File: config.mk
export PLATFORM = ihp-sg13g2
export DESIGN_NAME = icache_dcache_axi_read_arbiter
export DESIGN_NICKNAME = d
export VERILOG_FILES = /design/src/rtl/icache_dcache_axi_read_arbiter.sv
export SDC_FILE = /design/constraint.sdc
export NUM_CORES = 1
export LEC_CHECK = 0
export BUFFER_PORTS_ARGS = -buffer_cell sg13g2_buf_2
export CAP_MARGIN = 40
export CORE_MARGIN = 20
export CORE_UTILIZATION = 34
export CTS_CLUSTER_DIAMETER = 100
export CTS_CLUSTER_SIZE = 7
export DETAILED_ROUTE_END_ITERATION = 10
export PLACE_DENSITY = 0.69
export SLEW_MARGIN = 0
export SYNTH_ARGS = -nofsm -noshare
export SYNTH_HDL_FRONTEND = slang
export SYNTH_SLANG_ARGS = --single-unit
File: constraint.sdc
create_clock -name clk -period 1.9 [get_ports clk]
set_input_delay 0.285 -clock clk [delete_from_list [all_inputs] [get_ports clk]]
set_output_delay 0.285 -clock clk [all_outputs]
set_load 0.01 [all_outputs]
File: src/rtl/icache_dcache_axi_read_arbiter.sv
// icache_dcache_axi_read_arbiter: shares one AXI3 read channel between I-cache and D-cache line refills (define ICACHE_DCACHE_ARB_RR_EN for round-robin ties)
module icache_dcache_axi_read_arbiter #(
    parameter int DATA_LENGTH = 32,
    parameter int LINE_SIZE = 64,
    parameter logic [3:0] IC_ID = 4'd0,
    parameter logic [3:0] DC_ID = 4'd1
) (
    input  logic                   clk,
    input  logic                   rst,
    input  logic                   ic_req,
    input  logic [31:0]            ic_addr,
    output logic                   ic_gnt,
    output logic                   ic_rvalid,
    output logic [DATA_LENGTH-1:0] ic_rdata,
    output logic                   ic_rlast,
    input  logic                   dc_req,
    input  logic [31:0]            dc_addr,
    output logic                   dc_gnt,
    output logic                   dc_rvalid,
    output logic [DATA_LENGTH-1:0] dc_rdata,
    output logic                   dc_rlast,
    output logic [31:0]            ARADDR,
    output logic [3:0]             ARLEN,
    output logic [2:0]             ARSIZE,
    output logic [1:0]             ARBURST,
    output logic [3:0]             ARID,
    output logic                   ARVALID,
    input  logic                   ARREADY,
    input  logic [DATA_LENGTH-1:0] RDATA,
    input  logic                   RVALID,
    input  logic                   RLAST,
    input  logic [3:0]             RID,
    output logic                   RREADY,
    output logic                   err
);
    localparam int BEATS = LINE_SIZE / (DATA_LENGTH / 8);

    typedef enum logic [1:0] {IDLE, ADDR, DATA} state_t;

    state_t state, state_nxt;
    logic owner;
    logic [4:0] cnt;
    logic start, win_dc, beat, bad;

    assign start = state == IDLE && (ic_req || dc_req);
    assign beat = state == DATA && RVALID;
    assign bad = RID != ARID || (RLAST ? cnt + 5'd1 != 5'(BEATS) : cnt >= 5'(BEATS));

`ifdef ICACHE_DCACHE_ARB_RR_EN
    logic last_dc;

    assign win_dc = dc_req && (!ic_req || !last_dc);

    // remember the last winner so the next tie goes the other way
    always_ff @(posedge clk) begin
        if (rst) last_dc <= 1'b1;
        else if (start) last_dc <= win_dc;
    end
`else
    assign win_dc = dc_req && !ic_req;
`endif

    assign ARLEN = 4'(BEATS - 1);
    assign ARSIZE = 3'($clog2(DATA_LENGTH / 8));
    assign ARBURST = 2'b01;
    assign ARVALID = state == ADDR;
    assign RREADY = state == DATA;
    assign ic_gnt = state != IDLE && !owner;
    assign dc_gnt = state != IDLE && owner;
    assign ic_rvalid = beat && !owner;
    assign dc_rvalid = beat && owner;
    assign ic_rlast = ic_rvalid && RLAST;
    assign dc_rlast = dc_rvalid && RLAST;
    assign ic_rdata = RDATA;
    assign dc_rdata = RDATA;

    // state register
    always_ff @(posedge clk) begin
        if (rst) state <= IDLE;
        else state <= state_nxt;
    end

    // next state: only RLAST closes a burst, whatever the beat count
    always_comb begin
        state_nxt = state;
        if (start) state_nxt = ADDR;
        if (state == ADDR && ARREADY) state_nxt = DATA;
        if (beat && RLAST) state_nxt = IDLE;
    end

    // winner capture, beat counting and error pulse
    always_ff @(posedge clk) begin
        if (rst) begin
            owner <= 1'b0;
            ARADDR <= '0;
            ARID <= '0;
            cnt <= '0;
            err <= 1'b0;
        end else begin
            err <= beat && bad;
            if (start) begin
                owner <= win_dc;
                ARADDR <= (win_dc ? dc_addr : ic_addr) & ~32'(LINE_SIZE - 1);
                ARID <= win_dc ? DC_ID : IC_ID;
            end
            if (ARVALID && ARREADY) cnt <= '0;
            if (beat) cnt <= cnt + 5'd1;
        end
    end
endmodule

# ---- Word level (Yosys, flattened, before mapping)
# Cells that the tools add are included.
dict set report classes {
  multipliers 0
  div_mod_pow 0
  add_sub_neg 1
  order_cmp 1
  bitwise 0
  shift 0
  n_eq_ne 4
  mux 7
  n_reduce_logical 22
}
# cell count
set op_table {}
lappend op_table {{$mux 32} 1}
lappend op_table {{$logic_and 1x1->1} 12}
lappend op_table {{$mux 5} 2}
lappend op_table {{$reduce_bool 2->1} 3}
lappend op_table {{$add 5x1->5 const B} 1}
lappend op_table {{$ge 5x5->1 const B} 1}
lappend op_table {{$ne 5x5->1 const B} 1}
lappend op_table {{$mux 2} 2}
lappend op_table {{$ne 4x4->1} 1}
lappend op_table {{$reduce_or 3->1} 1}
lappend op_table {{$eq 2x1->1 const B} 1}
lappend op_table {{$eq 2x2->1 const B} 1}
lappend op_table {{$logic_not 1->1} 2}
lappend op_table {{$logic_not 2->1} 1}
lappend op_table {{$logic_or 1x1->1} 2}
lappend op_table {{$mux 1} 2}
lappend op_table {{$reduce_or 2->1} 1}
dict set report word_totals {
  memories 0
  mem_bits_rw 0
  latchBits 0
  reg_bits 39
  mem_bits_ro 0
}

# ---- Depth between registers and ports, before layout
# Gate-level depths: netlist of the first run.
dict set report logic_depth {
  word_depth 5
  mapped_depth 6
}

# ---- Worst setup path after synthesis of the first run
# No wires, ideal clock.
dict set report synth_timing {
  path_type {reg-to-output}
  from {register state[1]}
  to {output ic_rlast}
  path_slack_ns 0.858
  stages_incl_launch_ff 5
  t_required_ns 1.615
  arrival_time_ns 0.757
  path_cell_list {dfrbpq_1 nor2b_1 and2_1 and2_1 nor2b_1}
}
dict set report synth_between {
  elab_chain_cells 4
}
# element line_no
set synth_rtl {}
lappend synth_rtl {{from (decl)} 40} ;# state_t state, state_nxt;
lappend synth_rtl {{from (signal assigned)} 80} ;# else state <= state_nxt;
lappend synth_rtl {{$eq 2x2->1} -}
lappend synth_rtl {{net RREADY} 33} ;# output logic RREADY,
lappend synth_rtl {{$logic_and 1x1->1} 46} ;# assign beat = state == DATA && RVALID;
lappend synth_rtl {{$logic_and 1x1->1} 70} ;# assign ic_rvalid = beat && !owner;
lappend synth_rtl {{$logic_and 1x1->1} 72} ;# assign ic_rlast = ic_rvalid && RLAST;
lappend synth_rtl {{to (decl)} 15} ;# output logic ic_rlast,
# The timed path passes the listed nets, and every way through them passes these cells.

# ---- Worst setup path after layout of the first run
dict set report layout_timing {
  from {register state[1]}
  to {output ic_rlast}
}
dict set report layout_between {
  elab_chain_cells 4
}
# element line_no
set layout_rtl {}
lappend layout_rtl {{$eq 2x2->1} 46}
lappend layout_rtl {{$logic_and 1x1->1} 46}
lappend layout_rtl {{$logic_and 1x1->1} 70}
lappend layout_rtl {{$logic_and 1x1->1} 72}
# No other way between the ends.

==> out/summary.md, run 1 <==
The tree is rooted in a buf_4. The congestion estimate from routability-driven global placement came to 0.556. The pre-antenna-repair detailed-routing pass consisted of 4 iterations. For the final hold violation count, the log shows 0. After routing the design area is 0.00512 mm². The wire length of the first global-routing pass was 14000 µm; the final wirelength was 9300 µm. The tools report the via count of the first global-routing pass as 2022.

The logs give 0 for the number of antenna violations at the first check in global routing and 0.00496 mm² for the instance area after placement. The run finished with clean final reports. The tools report the tightest hold margin as 0.237 ns. The number of slew-limit violations in the final report is 0, and the maximum number of buffers from clock root to sink is 2.

The type of the most critical hold path is in -> reg. The routed design uses 43 µm of Metal4 wire. In the detailed route, the total length drawn on Metal3 is 4100 µm. Across all setup checks in the final design, the least slack found is 0.502 ns. In this run the number of H-tree levels came out at 3. In this run the worst path has a maximum fanout of 6.

The final critical path takes up 73.6% of the cycle. The flip-flop and latch count after synthesis works out to 35. 225 I/O pins were placed.

In this run the cell area of the synthesized design comes to 0.00441 mm². The share of post-route cells with drive strength above 1 works out to 42.9%. The die is 154 µm wide.

The logs give 0.0237 mm² for the area of the die and 35 for the count of clock tree sinks. TritonCTS built the clock tree. Adding up every negative setup slack in the final design gives 0 ns. In this run the core area contains 29 standard-cell rows. After detailed routing, the number of vias per cell comes to 4.77. After the first detailed-routing iteration, the DRC count stood at 66. The post-CTS repair timing setup buffer count is 0.

The final setup violation count came out at 0. The area added between synthesis and finish is 16.0%. Setup repair after global routing left no endpoint under its margin. The logs give 0 for the max-fanout violation count and 0 for the total of cells resized after clock tree synthesis. The run gives 0 as the hold-fix buffer count after cts.

The run gives 0 as the number of nets still failing antenna checks after routing. Path type of the worst setup path: reg -> out. In the final routing, the length of wire on Metal2 measures 5160 µm.

Input and output buffers added on the ports amount to 98. The worst setup path is launched from a register. The residual DRC count is 0. Clock-pin slew was measured on the worst setup and hold paths at 0.04 ns. The run gives 799 as the number of inserted filler cells in the final layout.

At the pin with the least slew margin, the transition time is 0.319 ns. The category of the worst setup path capture point is an output pin. The final worst clock skew is 0.00229 ns. The synthesized netlist cell count is 290, and the post-route minimum period is 1.40 ns.

Global routing used 5.55% of the available tracks. The run gives 479 as the final layout net count. Summed over all nets, the half-perimeter wirelength after detailed placement is 7870 µm. Cells fill 41.0% of the core in the end. For this run the aggregate overflow at the end of global routing stands at 0. Clock latency on the worst-skew pair, taken at its later pin, is 0.22 ns. The mean instance size in the synthesized netlist came out at 15.2 µm². Across the run, the number of max-cap violations was 0. The number of tap instances was 0. Post-synthesis sequential area ratio: 38.9%. The logs give 28 for the count of unique library cells instantiated by Yosys and 9 for the number of buffers created by CTS.

The arrival time at the worst endpoint is 1.11 ns, and the total of warnings raised by yosys is 1. Entering global routing, the biggest net connects 9 pins. Before CTS, the worst setup slack after placement is 0.486 ns.

The tools report the initial core utilization as 35.4%. In this run the tightest slew margin relative to its limit is 87.3%. The analysis attributes to cell leakage a power of 481 nW. The overall via count from detail_route is 1787, and the die height is 154 µm.

The run gives 0.0125 mm² as the area of the placeable core. For the worst setup path, the data required time is 1.62 ns. The final routed wire length divided by cell count was 24.8 µm; the maximum frequency from static timing analysis was 715 MHz. The ratio of total power to cell area came out at 368 mW/mm². The number of antenna diodes in the final layout is 0.

The tools report the worst IR drop on VDD as 2.25 mV.
## routing by layer
metal | vias to the layer above | global-route usage [%] | part of all wire (%)
Metal1 | 1001 | - | -
Metal2 | 768 | 13.9 | 55
Metal3 | 18 | 8.81 | 44
Metal4 | 0 | 0.0968 | 0.46
Metal5 | - | 0 | 0
## stage by stage
stage               std cells  power, W
floorplan                 341   0.00147
global placement          361   0.00153
detailed placement        361   0.00154
CTS                       375   0.00191
global route              375   0.00199
finish                    375   0.00188
## synth_stat cells
cell type	number	share of area (%)
nand3b_1	3	0.86
dfrbpq_1	35	39
buf_2	1	0.21
nand4_1	1	0.25
mux2_1	20	8.2
nor2b_1	4	0.82
a21oi_1	8	1.6
nor3_1	10	2.1
nor2_2	21	5.2
buf_16	2	2.1
nor4_1	2	0.49
nand3_1	1	0.21
nor2_1	40	6.6
nand2b_1	2	0.41
nor3_2	20	7.4
o21ai_1	1	0.21
buf_1	87	14
nor2b_2	2	0.58
inv_1	3	0.37
nand2_1	3	0.49
tiehi	1	0.16
mux2_2	6	2.7
xnor2_1	3	0.99
or2_1	1	0.21
and2_1	5	1.0
buf_4	1	0.33
buf_8	6	3.2
tielo	1	0.16
## worst paths after layout
path,slack [ns],start,end,cells past startpoint
min,0.24,rst,cnt[1]$_SDFFE_PP0P_,2
min reg2reg,0.31,ARADDR[9]$_SDFFE_PP0P_,ARADDR[9]$_SDFFE_PP0P_,2
max reg2reg,0.60,state[0]$_SDFFE_PP0P_,ARADDR[15]$_SDFFE_PP0P_,6
max,0.50,state[1]$_SDFFE_PP0P_,ic_rlast,5
## state kept, by name, indices dropped and copies added, names as in the netlist
name,count
err,1
cnt,5
owner,1
ARADDR,26
state,2
## cell families after synthesis
| family | Yosys count | synth area share, % |
|---|---|---|
| flip-flops | 35 | 38.9 |
| other | 2 | 0.329 |
| multiplexers | 26 | 10.9 |
| AO/OA/AOI/OAI | 9 | 1.85 |
| XOR/XNOR | 3 | 0.987 |
| buffers and inverters | 100 | 20.5 |
| AND/OR/NAND/NOR | 115 | 26.6 |
## layout make-up
type,instances,area [µm²],share of cell area [%]
Sequential cell,35,1710,33.5
Timing Repair Buffer,117,1070,20.8
Inverter,3,16.3,0.319
Multi-Input combinational cell,153,1780,34.8
Tie cell,53,385,7.52
Clock inverter,5,27.2,0.532
Clock buffer,9,131,2.55
## layout by cell type, fill, tap and decap left out, drive strengths merged, types with 2 or more instances in the layout
| cell | instances |
|---|---|
| nand2 | 3 |
| nor2 | 61 |
| and2 | 5 |
| tielo | 12 |
| mux2 | 26 |
| buf | 126 |
| tiehi | 41 |
| dfrbpq | 35 |
| a21oi | 8 |
| nand3b | 3 |
| nor4 | 2 |
| xnor2 | 3 |
| inv | 8 |
| nand2b | 2 |
| nor3 | 30 |
| nor2b | 6 |
## worst max-delay path, cell delays in order, from the launching register on
cell	delay, ns
dfrbpq_1	0.24
nor2b_1	0.15
and2_1	0.15
and2_1	0.14
nor2b_1	0.11
buf_2	0.10
## power breakdown
| part | total [W] | switching, W | internal (W) |
|---|---|---|---|
| sequential | 0.00113 | 0.0000286 | 0.00110 |
| clock | 0.000360 | 0.000178 | 0.000181 |
| combinational | 0.000395 | 0.000210 | 0.000185 |
Note: power is estimated with default switching activity, not from simulation.
==> run 2: changes to the inputs <==
--- a/config.mk
+++ b/config.mk
@@ -12,7 +12,7 @@
 export CTS_CLUSTER_DIAMETER = 100
 export CTS_CLUSTER_SIZE = 7
 export DETAILED_ROUTE_END_ITERATION = 10
-export PLACE_DENSITY = 0.69
+export PLACE_DENSITY = 0.72
 export SLEW_MARGIN = 0
 export SYNTH_ARGS = -nofsm -noshare
 export SYNTH_HDL_FRONTEND = slang
==> constraint.sdc (replaced) <==
create_clock -name clk -period 1.1 [get_ports clk]
set_input_delay 0.165 -clock clk [delete_from_list [all_inputs] [get_ports clk]]
set_output_delay 0.165 -clock clk [all_outputs]
set_load 0.01 [all_outputs]
==> out/summary.md, run 2 (synthesized netlist as in run 1, its figures left out) <==
Most common cell after layout, fill and taps aside: buf_2. Derived from the worst setup path, the maximum achievable clock frequency is 898 MHz. Setup repair after global routing could not meet its margin everywhere. The run finished, with violations left. The run gives 0 (unchanged) as the residual DRC count.

The most critical setup path has its startpoint at state[1]$_SDFFE_PP0P_. Max-fanout violation count: 0 (unchanged). The worst setup path is launched from a register. The launch point of the worst hold path was rst. The average via count per standard cell is 4.75 (-0.38%), and the setup slack at placement is 0.0533 ns (-0.433 ns).

For the end-of-flow core utilization, the log shows 43.1% (+2.1 points). The number of max-cap violations is 0 (unchanged). The final hold violation count is 0 (unchanged), and the share of the clock period used by the worst path after layout is 101%.

The post-route minimum period was 1.11 ns. Share of post-route cells with drive strength above 1: 44.9% (+2.0 points). The post-route cell area is 0.00538 mm² (+5.0%). Path type of the worst setup path: reg -> out.

Number of inserted filler cells in the final layout: 784 (-1.9%). The number of input and output port buffers inserted is 98 (unchanged), and the area of the placeable core is 0.0125 mm² (unchanged). The worst hold path belongs to the class in -> reg. The run gives 35.4% (unchanged) as the initial core utilization.

The number of search-and-repair iterations in the first detailed-routing pass was 4 (unchanged); the count of clock tree sinks was 35 (unchanged). The site row count was 29 (unchanged). The tools report the required time at the worst-slack endpoint as 0.94 ns (-0.68 ns).

For the area of the die, the log shows 0.0237 mm² (unchanged). The final routed wire length divided by cell count is 24.2 µm (-2.5%), and the via count of the first global-routing pass is 1994 (-1.4%). The run gives -0.0141 ns (-0.516 ns) as the final worst setup slack. TritonCTS built the clock tree. The register clock-pin slew on the reported worst setup and hold paths works out to 0.04 ns (about the same). Final wirelength: 9480 µm (+1.9%). The maximum number of buffers from clock root to sink came out at 2 (unchanged). The category of the worst setup path capture point is an output pin.

The logs give 1861 (+4.1%) for the overall via count from detail_route and 60 (-9.1%) for the DRC marker count from the first detailed-route iteration. The number of antenna violations at the first check in global routing was 0 (unchanged); the area added between synthesis and finish was 21.8%. The half-perimeter wire length after placement is 7880 µm (+0.11%). The final setup violation count was 1 (+1); the total leakage power was 473 nW (-1.7%). The startpoint identified for the worst register-to-register timing path is state[1]$_SDFFE_PP0P_. The capture point of the worst path is ic_rlast. In the final layout, the registers with the most flip-flops are ARADDR x26, cnt x5, state x2. The logs give 0 (unchanged) for the antenna diode count and 3 (unchanged) for the depth of the CTS H-tree. The clock latency on the worst-skew pair is 0.22 ns (about the same). The tree is rooted in a buf_4. The actual transition at the worst max-transition pin works out to 0.184 ns (-0.135 ns). Reg-to-reg setup timing slack: 0.07 ns (-0.53 ns).

The chip width is 154 µm (unchanged), and the worst IR drop on VDD is 4.53 mV (+100%). The final weighted congestion of routability-driven global placement was 0.547 (-1.7%). The number of buffers created by CTS was 9 (unchanged); the final layout net count was 496 (+3.5%). Die height: 154 µm (unchanged). The checks that failed: setup timing. The register with the most flip-flops in the final layout is ARADDR.

The arrival time at the worst endpoint was 0.95 ns (-0.16 ns); the number of tap instances was 0 (unchanged). The tightest hold margin is 0.100 ns (-0.136 ns). In this run the critical register-to-register path is captured at ARADDR[17]$_SDFFE_PP0P_. The library cells used most frequently in the layout, excluding fill and tap cells, are 101 x buf_2, 41 x tiehi, 40 x nor2_1.

The total global routing overflow came out at 0 (unchanged). The number of flip-flops in the largest register was 26 (unchanged); the number of primary I/O pins was 225 (unchanged). Maximum number of pins on one net before global-route repair: 9 (unchanged). The number of slew-limit violations in the final report is 0 (unchanged).

The maximum fanout count along the critical path is 3 (-3). The length in cells of the worst reg-to-reg path works out to 7 (+1). For the number of nets still failing antenna checks after routing, the log shows 0 (unchanged).

The wire length of the first global-routing pass was 14100 µm (+0.61%); the worst relative slew slack was 92.7% (+5.4 points). The final worst clock skew is 0.00611 ns (+0.00382 ns). The run gives 0.00512 mm² (+3.2%) as the instance area after placement. Global routing usage summed across all routing layers: 5.49% (-0.059 points).

The ratio of total power to cell area was 623 mW/mm² (+69%).
==> run 2: cell types whose count changed in the layout (fill, tap and decap cells not counted) <==
cell,previous run,this run
nor2b_1,4,2
buf_8,2,8
dfrbpq_2,0,2
buf_4,9,12
and2_1,5,3
and2_2,0,2
nor2b_2,2,4
dfrbpq_1,35,33
buf_1,14,22
==> run 2: layout make-up <==
cell class	instances	area (µm²)	area share (%)
clock buffers	9	131	2.43
inverters	3	16.3	0.304
multi-input cells	153	1790	33.3
clock inverters	5	27.2	0.506
tie cells	53	385	7.15
repair buffers	134	1310	24.3
flip-flops and latches	35	1720	32.0
==> run 2: worst min path at each step <==
stage / cells past startpoint / slack [ns] / to
floorplan: 2 / 0.28 / owner$_SDFFE_PP0P_
global placement: 2 / 0.30 / ARADDR[8]$_SDFFE_PP0P_
detailed placement: 2 / 0.30 / ARADDR[11]$_SDFFE_PP0P_
CTS: 2 / 0.09 / err$_SDFF_PP0_
global route: 2 / 0.09 / err$_SDFF_PP0_
finish: 2 / 0.10 / err$_SDFF_PP0_
==> run 2: timing repair <==
| item | in CTS | in global routing |
|---|---|---|
| pin swaps | 2 | 1 |
| cloned | 0 | 0 |
| endpoints found under the setup margin | 2 | 26 |
| hold buffers | 0 | 0 |
| gates resized for setup | 6 | 3 |
| setup buffers | 4 | 6 |
==> run 2: critical path, stage by stage (launching register included) <==
cell      delay [ns]
dfrbpq_2        0.19
nor2b_2         0.11
and2_2          0.11
and2_2          0.11
nor2b_2         0.10
buf_2           0.09
==> run 2: routing by layer <==
| metal | global-route usage [%] | up-vias | part of all wire [%] | wire length, µm |
|---|---|---|---|---|
| Metal3 | 8.28 | 25 | 42 | 4020 |
| Metal5 | 0 | - | 0 | 0 |
| Metal1 | - | 1032 | - | - |
| Metal4 | 0.174 | 0 | 0.86 | 82 |
| Metal2 | 14.3 | 804 | 57 | 5380 |
==> run 2: power breakdown <==
group | switching [W] | internal, W
Sequential | 0.0000541 | 0.00190
Clock | 0.000305 | 0.000313
Combinational | 0.000380 | 0.000392
Total | 0.000739 | 0.00261
==> run 2: stage by stage <==
| step | TNS, ns | cells | power (W) |
|---|---|---|---|
| final | -0.0141 | 392 | 0.00335 |
| after detailed placement | 0 | 368 | 0.00273 |
| after floorplan | 0 | 341 | 0.00253 |
| after CTS | -0.0422 | 386 | 0.00337 |
| after global placement | 0 | 368 | 0.00270 |
| after global routing | -0.364 | 392 | 0.00352 |
==> run 3: changes to the inputs <==
--- a/config.mk
+++ b/config.mk
@@ -8,11 +8,11 @@
 export BUFFER_PORTS_ARGS = -buffer_cell sg13g2_buf_2
 export CAP_MARGIN = 40
 export CORE_MARGIN = 20
-export CORE_UTILIZATION = 34
+export CORE_UTILIZATION = 38
 export CTS_CLUSTER_DIAMETER = 100
 export CTS_CLUSTER_SIZE = 7
 export DETAILED_ROUTE_END_ITERATION = 10
-export PLACE_DENSITY = 0.72
+export PLACE_DENSITY = 0.79
 export SLEW_MARGIN = 0
 export SYNTH_ARGS = -nofsm -noshare
 export SYNTH_HDL_FRONTEND = slang
==> constraint.sdc (replaced) <==
create_clock -name clk -period 1.1 [get_ports clk]
set_input_delay 0.11 -clock clk [delete_from_list [all_inputs] [get_ports clk]]
set_output_delay 0.11 -clock clk [all_outputs]
set_load 0.01 [all_outputs]
==> out/summary.md, run 3 (synthesized netlist as in run 1, its figures left out) <==
The run finished with clean final reports. Die height: 148 µm (-4.0%). The run gives 0 (unchanged) as the number of nets still failing antenna checks after routing. The path type of the worst setup path is reg -> out.

The number of max-cap violations came out at 0 (unchanged). The share of the clock period used by the worst path after layout works out to 97.7% (-3.6 points). The site row count is 27 (-6.9%). The largest registers in the layout are ARADDR x26, cnt x5, state x2.

The run gives 666 (-15%) as the number of inserted filler cells in the final layout. The number of flip-flops in the largest register is 26 (unchanged), and the number of primary I/O pins is 225 (unchanged). The tools report the portion of total power attributed to combinational logic as 22.6% (-0.5 points).

Hold-fix buffer count after cts: 0 (unchanged). The number of input and output port buffers inserted is 98 (unchanged). The run gives 0 (unchanged) as the number of antenna violations at the first check in global routing. The tools report the total global routing overflow as 0 (unchanged). For the wire length of the first global-routing pass, the log shows 14100 µm (+0.16%). The run gives 4 (unchanged) as the number of search-and-repair iterations in the first detailed-routing pass. Residual DRC count: 0 (unchanged). The depth of the CTS H-tree was 3 (unchanged); the ratio of total power to cell area was 627 mW/mm² (+0.72%).

The share of power burned in registers was 58.5% (about the same). The tools report the post-layout instance count excluding filler cells as 387 (-1.3%). The via count of the first global-routing pass is 2019 (+1.3%), and the final wirelength is 9620 µm (+1.5%). The clock latency on the worst-skew pair was 0.23 ns (about the same). The logs give 0.99 ns (+0.05 ns) for the required time at the worst-slack endpoint and 1868 (+0.38%) for the overall via count from detail_route. The tools report the number of tap instances as 0 (unchanged). The run gives 0.00438 ns (-0.00174 ns) as the final worst clock skew. Reg-to-reg setup timing slack: 0.07 ns (about the same).

The post-route cell area is 0.00532 mm² (-1.1%), and the number of slew-limit violations in the final report is 0 (unchanged). The run gives 9 (unchanged) as the number of buffers created by CTS. Final worst setup slack: 0.0252 ns (+0.0393 ns).

The register bank with the most flops is ARADDR. The tools report the area of the die as 0.0218 mm² (-7.8%). The average via count per standard cell came out at 4.83 (+1.7%).

The total power after layout was 0.00334 W (-0.37%). The run gives 0 (unchanged) as the max-fanout violation count. The switching share of power works out to 22.1% (+0.058 points). Setup repair after global routing could not meet its margin everywhere. The actual transition at the worst max-transition pin was 0.225 ns (+0.0414 ns).

The final hold violation count is 0 (unchanged). The critical path startpoint category was a register. Tracing the worst setup path back leads to its startpoint at state[0]$_SDFFE_PP0P_. The final setup violation count is 0 (-1), and the half-perimeter wire length after placement is 7860 µm (-0.27%). For the maximum frequency from static timing analysis, the log shows 930 MHz (+3.7%). For the antenna diode count, the log shows 0 (unchanged). The total leakage power came out at 381 nW (-19%). The startpoint identified for the worst hold timing path is rst.

TritonCTS built the clock tree. The logs give 0.96 ns (about the same) for the arrival time at the worst endpoint and 35 (unchanged) for the count of clock tree sinks. The post-route minimum period is 1.07 ns (-0.0393 ns), and the area added between synthesis and finish is 20.5%.

The share of post-route cells with drive strength above 1 is 46.0% (+1.1 points), and the maximum number of buffers from clock root to sink is 2 (unchanged). The top cell types in the final layout, fill and taps aside, are 106 x buf_2, 41 x tiehi, 40 x nor2_1. The library cell used most frequently in the layout, excluding fill and tap cells, is buf_2.

The register clock-pin slew on the reported worst setup and hold paths is 0.04 ns (about the same), and the worst relative slew slack is 91.0% (-1.7 points). The initial core utilization is 40.2% (+4.8 points). For the global routing usage summed across all routing layers, the log shows 6.02% (+0.52 points). The tree is rooted in a buf_4.

The maximum fanout count along the critical path is 6 (+3), and the chip width is 148 µm (-4.0%). The summed negative setup slack over all endpoints was 0 ns (+0.0141 ns). The placed instance count was 364 (-1.1%); the final routed wire length divided by cell count was 24.9 µm (+2.8%). The power dissipated by switching net loads was 0.000738 W (-0.11%); the worst IR drop on VDD was 11.4 mV (+150%). The tools report the internal portion of total power as 0.00260 W (-0.44%). The type of the most critical hold path was in -> reg. The final weighted congestion of routability-driven global placement is 0.566 (+3.5%), and the DRC marker count from the first detailed-route iteration is 60 (unchanged). The tools report the final layout net count as 491 (-1.0%). Category of the worst setup path capture point: an output pin. The reg-to-reg startpoint was state[1]$_SDFFE_PP0P_.

The tools report the maximum number of pins on one net before global-route repair as 9 (unchanged). The tools report the setup slack at placement as 0.112 ns (+0.0588 ns). The power share of the clock group was 18.8% (+0.3 points). The instance area after placement was 0.00505 mm² (-1.3%); the area of the placeable core was 0.0110 mm² (-12%).
run 3: stage by stage:
stage / utilization (%) / hold WS [ns]
2_1_floorplan: - / 0.230
4_1_cts: 47.8 / 0.0252
6_report: 48.5 / 0.0339
3_5_place_dp: 46.0 / 0.220
5_1_grt: 48.5 / 0.0234
3_3_place_gp: 46.0 / 0.220
run 3: worst max-delay path, stage by stage, from the launching register on:
cell      delay [ns]
dfrbpq_1        0.23
nor2b_2         0.07
and2_1          0.12
and2_2          0.12
nor2b_1         0.10
buf_2           0.10
run 3: worst paths after layout:
path	end	cells past startpoint
worst max-delay path	ic_rlast	5
worst min-delay path	cnt[2]$_SDFFE_PP0P_	2
worst max register to register	cnt[4]$_SDFFE_PP0P_	6
worst min register to register	ARADDR[9]$_SDFFE_PP0P_	2
run 3: cell type report:
type                    count  area (µm²)  share of cell area, %
flip-flops and latches     35        1720                   32.3
repair buffers            129        1250                   23.4
inverters                   3        16.3                  0.307
clock buffers               9         131                   2.46
multi-input cells         153        1800                   33.8
tie cells                  53         385                   7.23
clock inverters             5        27.2                  0.512
run 3: power groups by stage:
stage                     registers, W  clock network [W]  logic (W)
after global placement         0.00197                  0   0.000719
after floorplan                0.00199                  0   0.000539
after CTS                      0.00195           0.000658   0.000745
after detailed placement       0.00197                  0   0.000736
after global routing           0.00196           0.000713   0.000831
final                          0.00195           0.000629   0.000755
run 3: repair_timing:
item                       in CTS  in global routing
gates cloned                    0                  0
setup buffers                   4                  5
hold endpoints to repair        0                  0
gates resized for setup         3                  4
setup endpoints to repair       4                 30
pin swaps                       1                  3
run 3: metal layers:
metal | routed length, µm | global-route usage [%] | part of all wire (%)
Metal2 | 5220 | 15.1 | 54
Metal4 | 78 | 0.150 | 0.81
Metal5 | 0 | 0 | 0
Metal3 | 4320 | 9.54 | 45
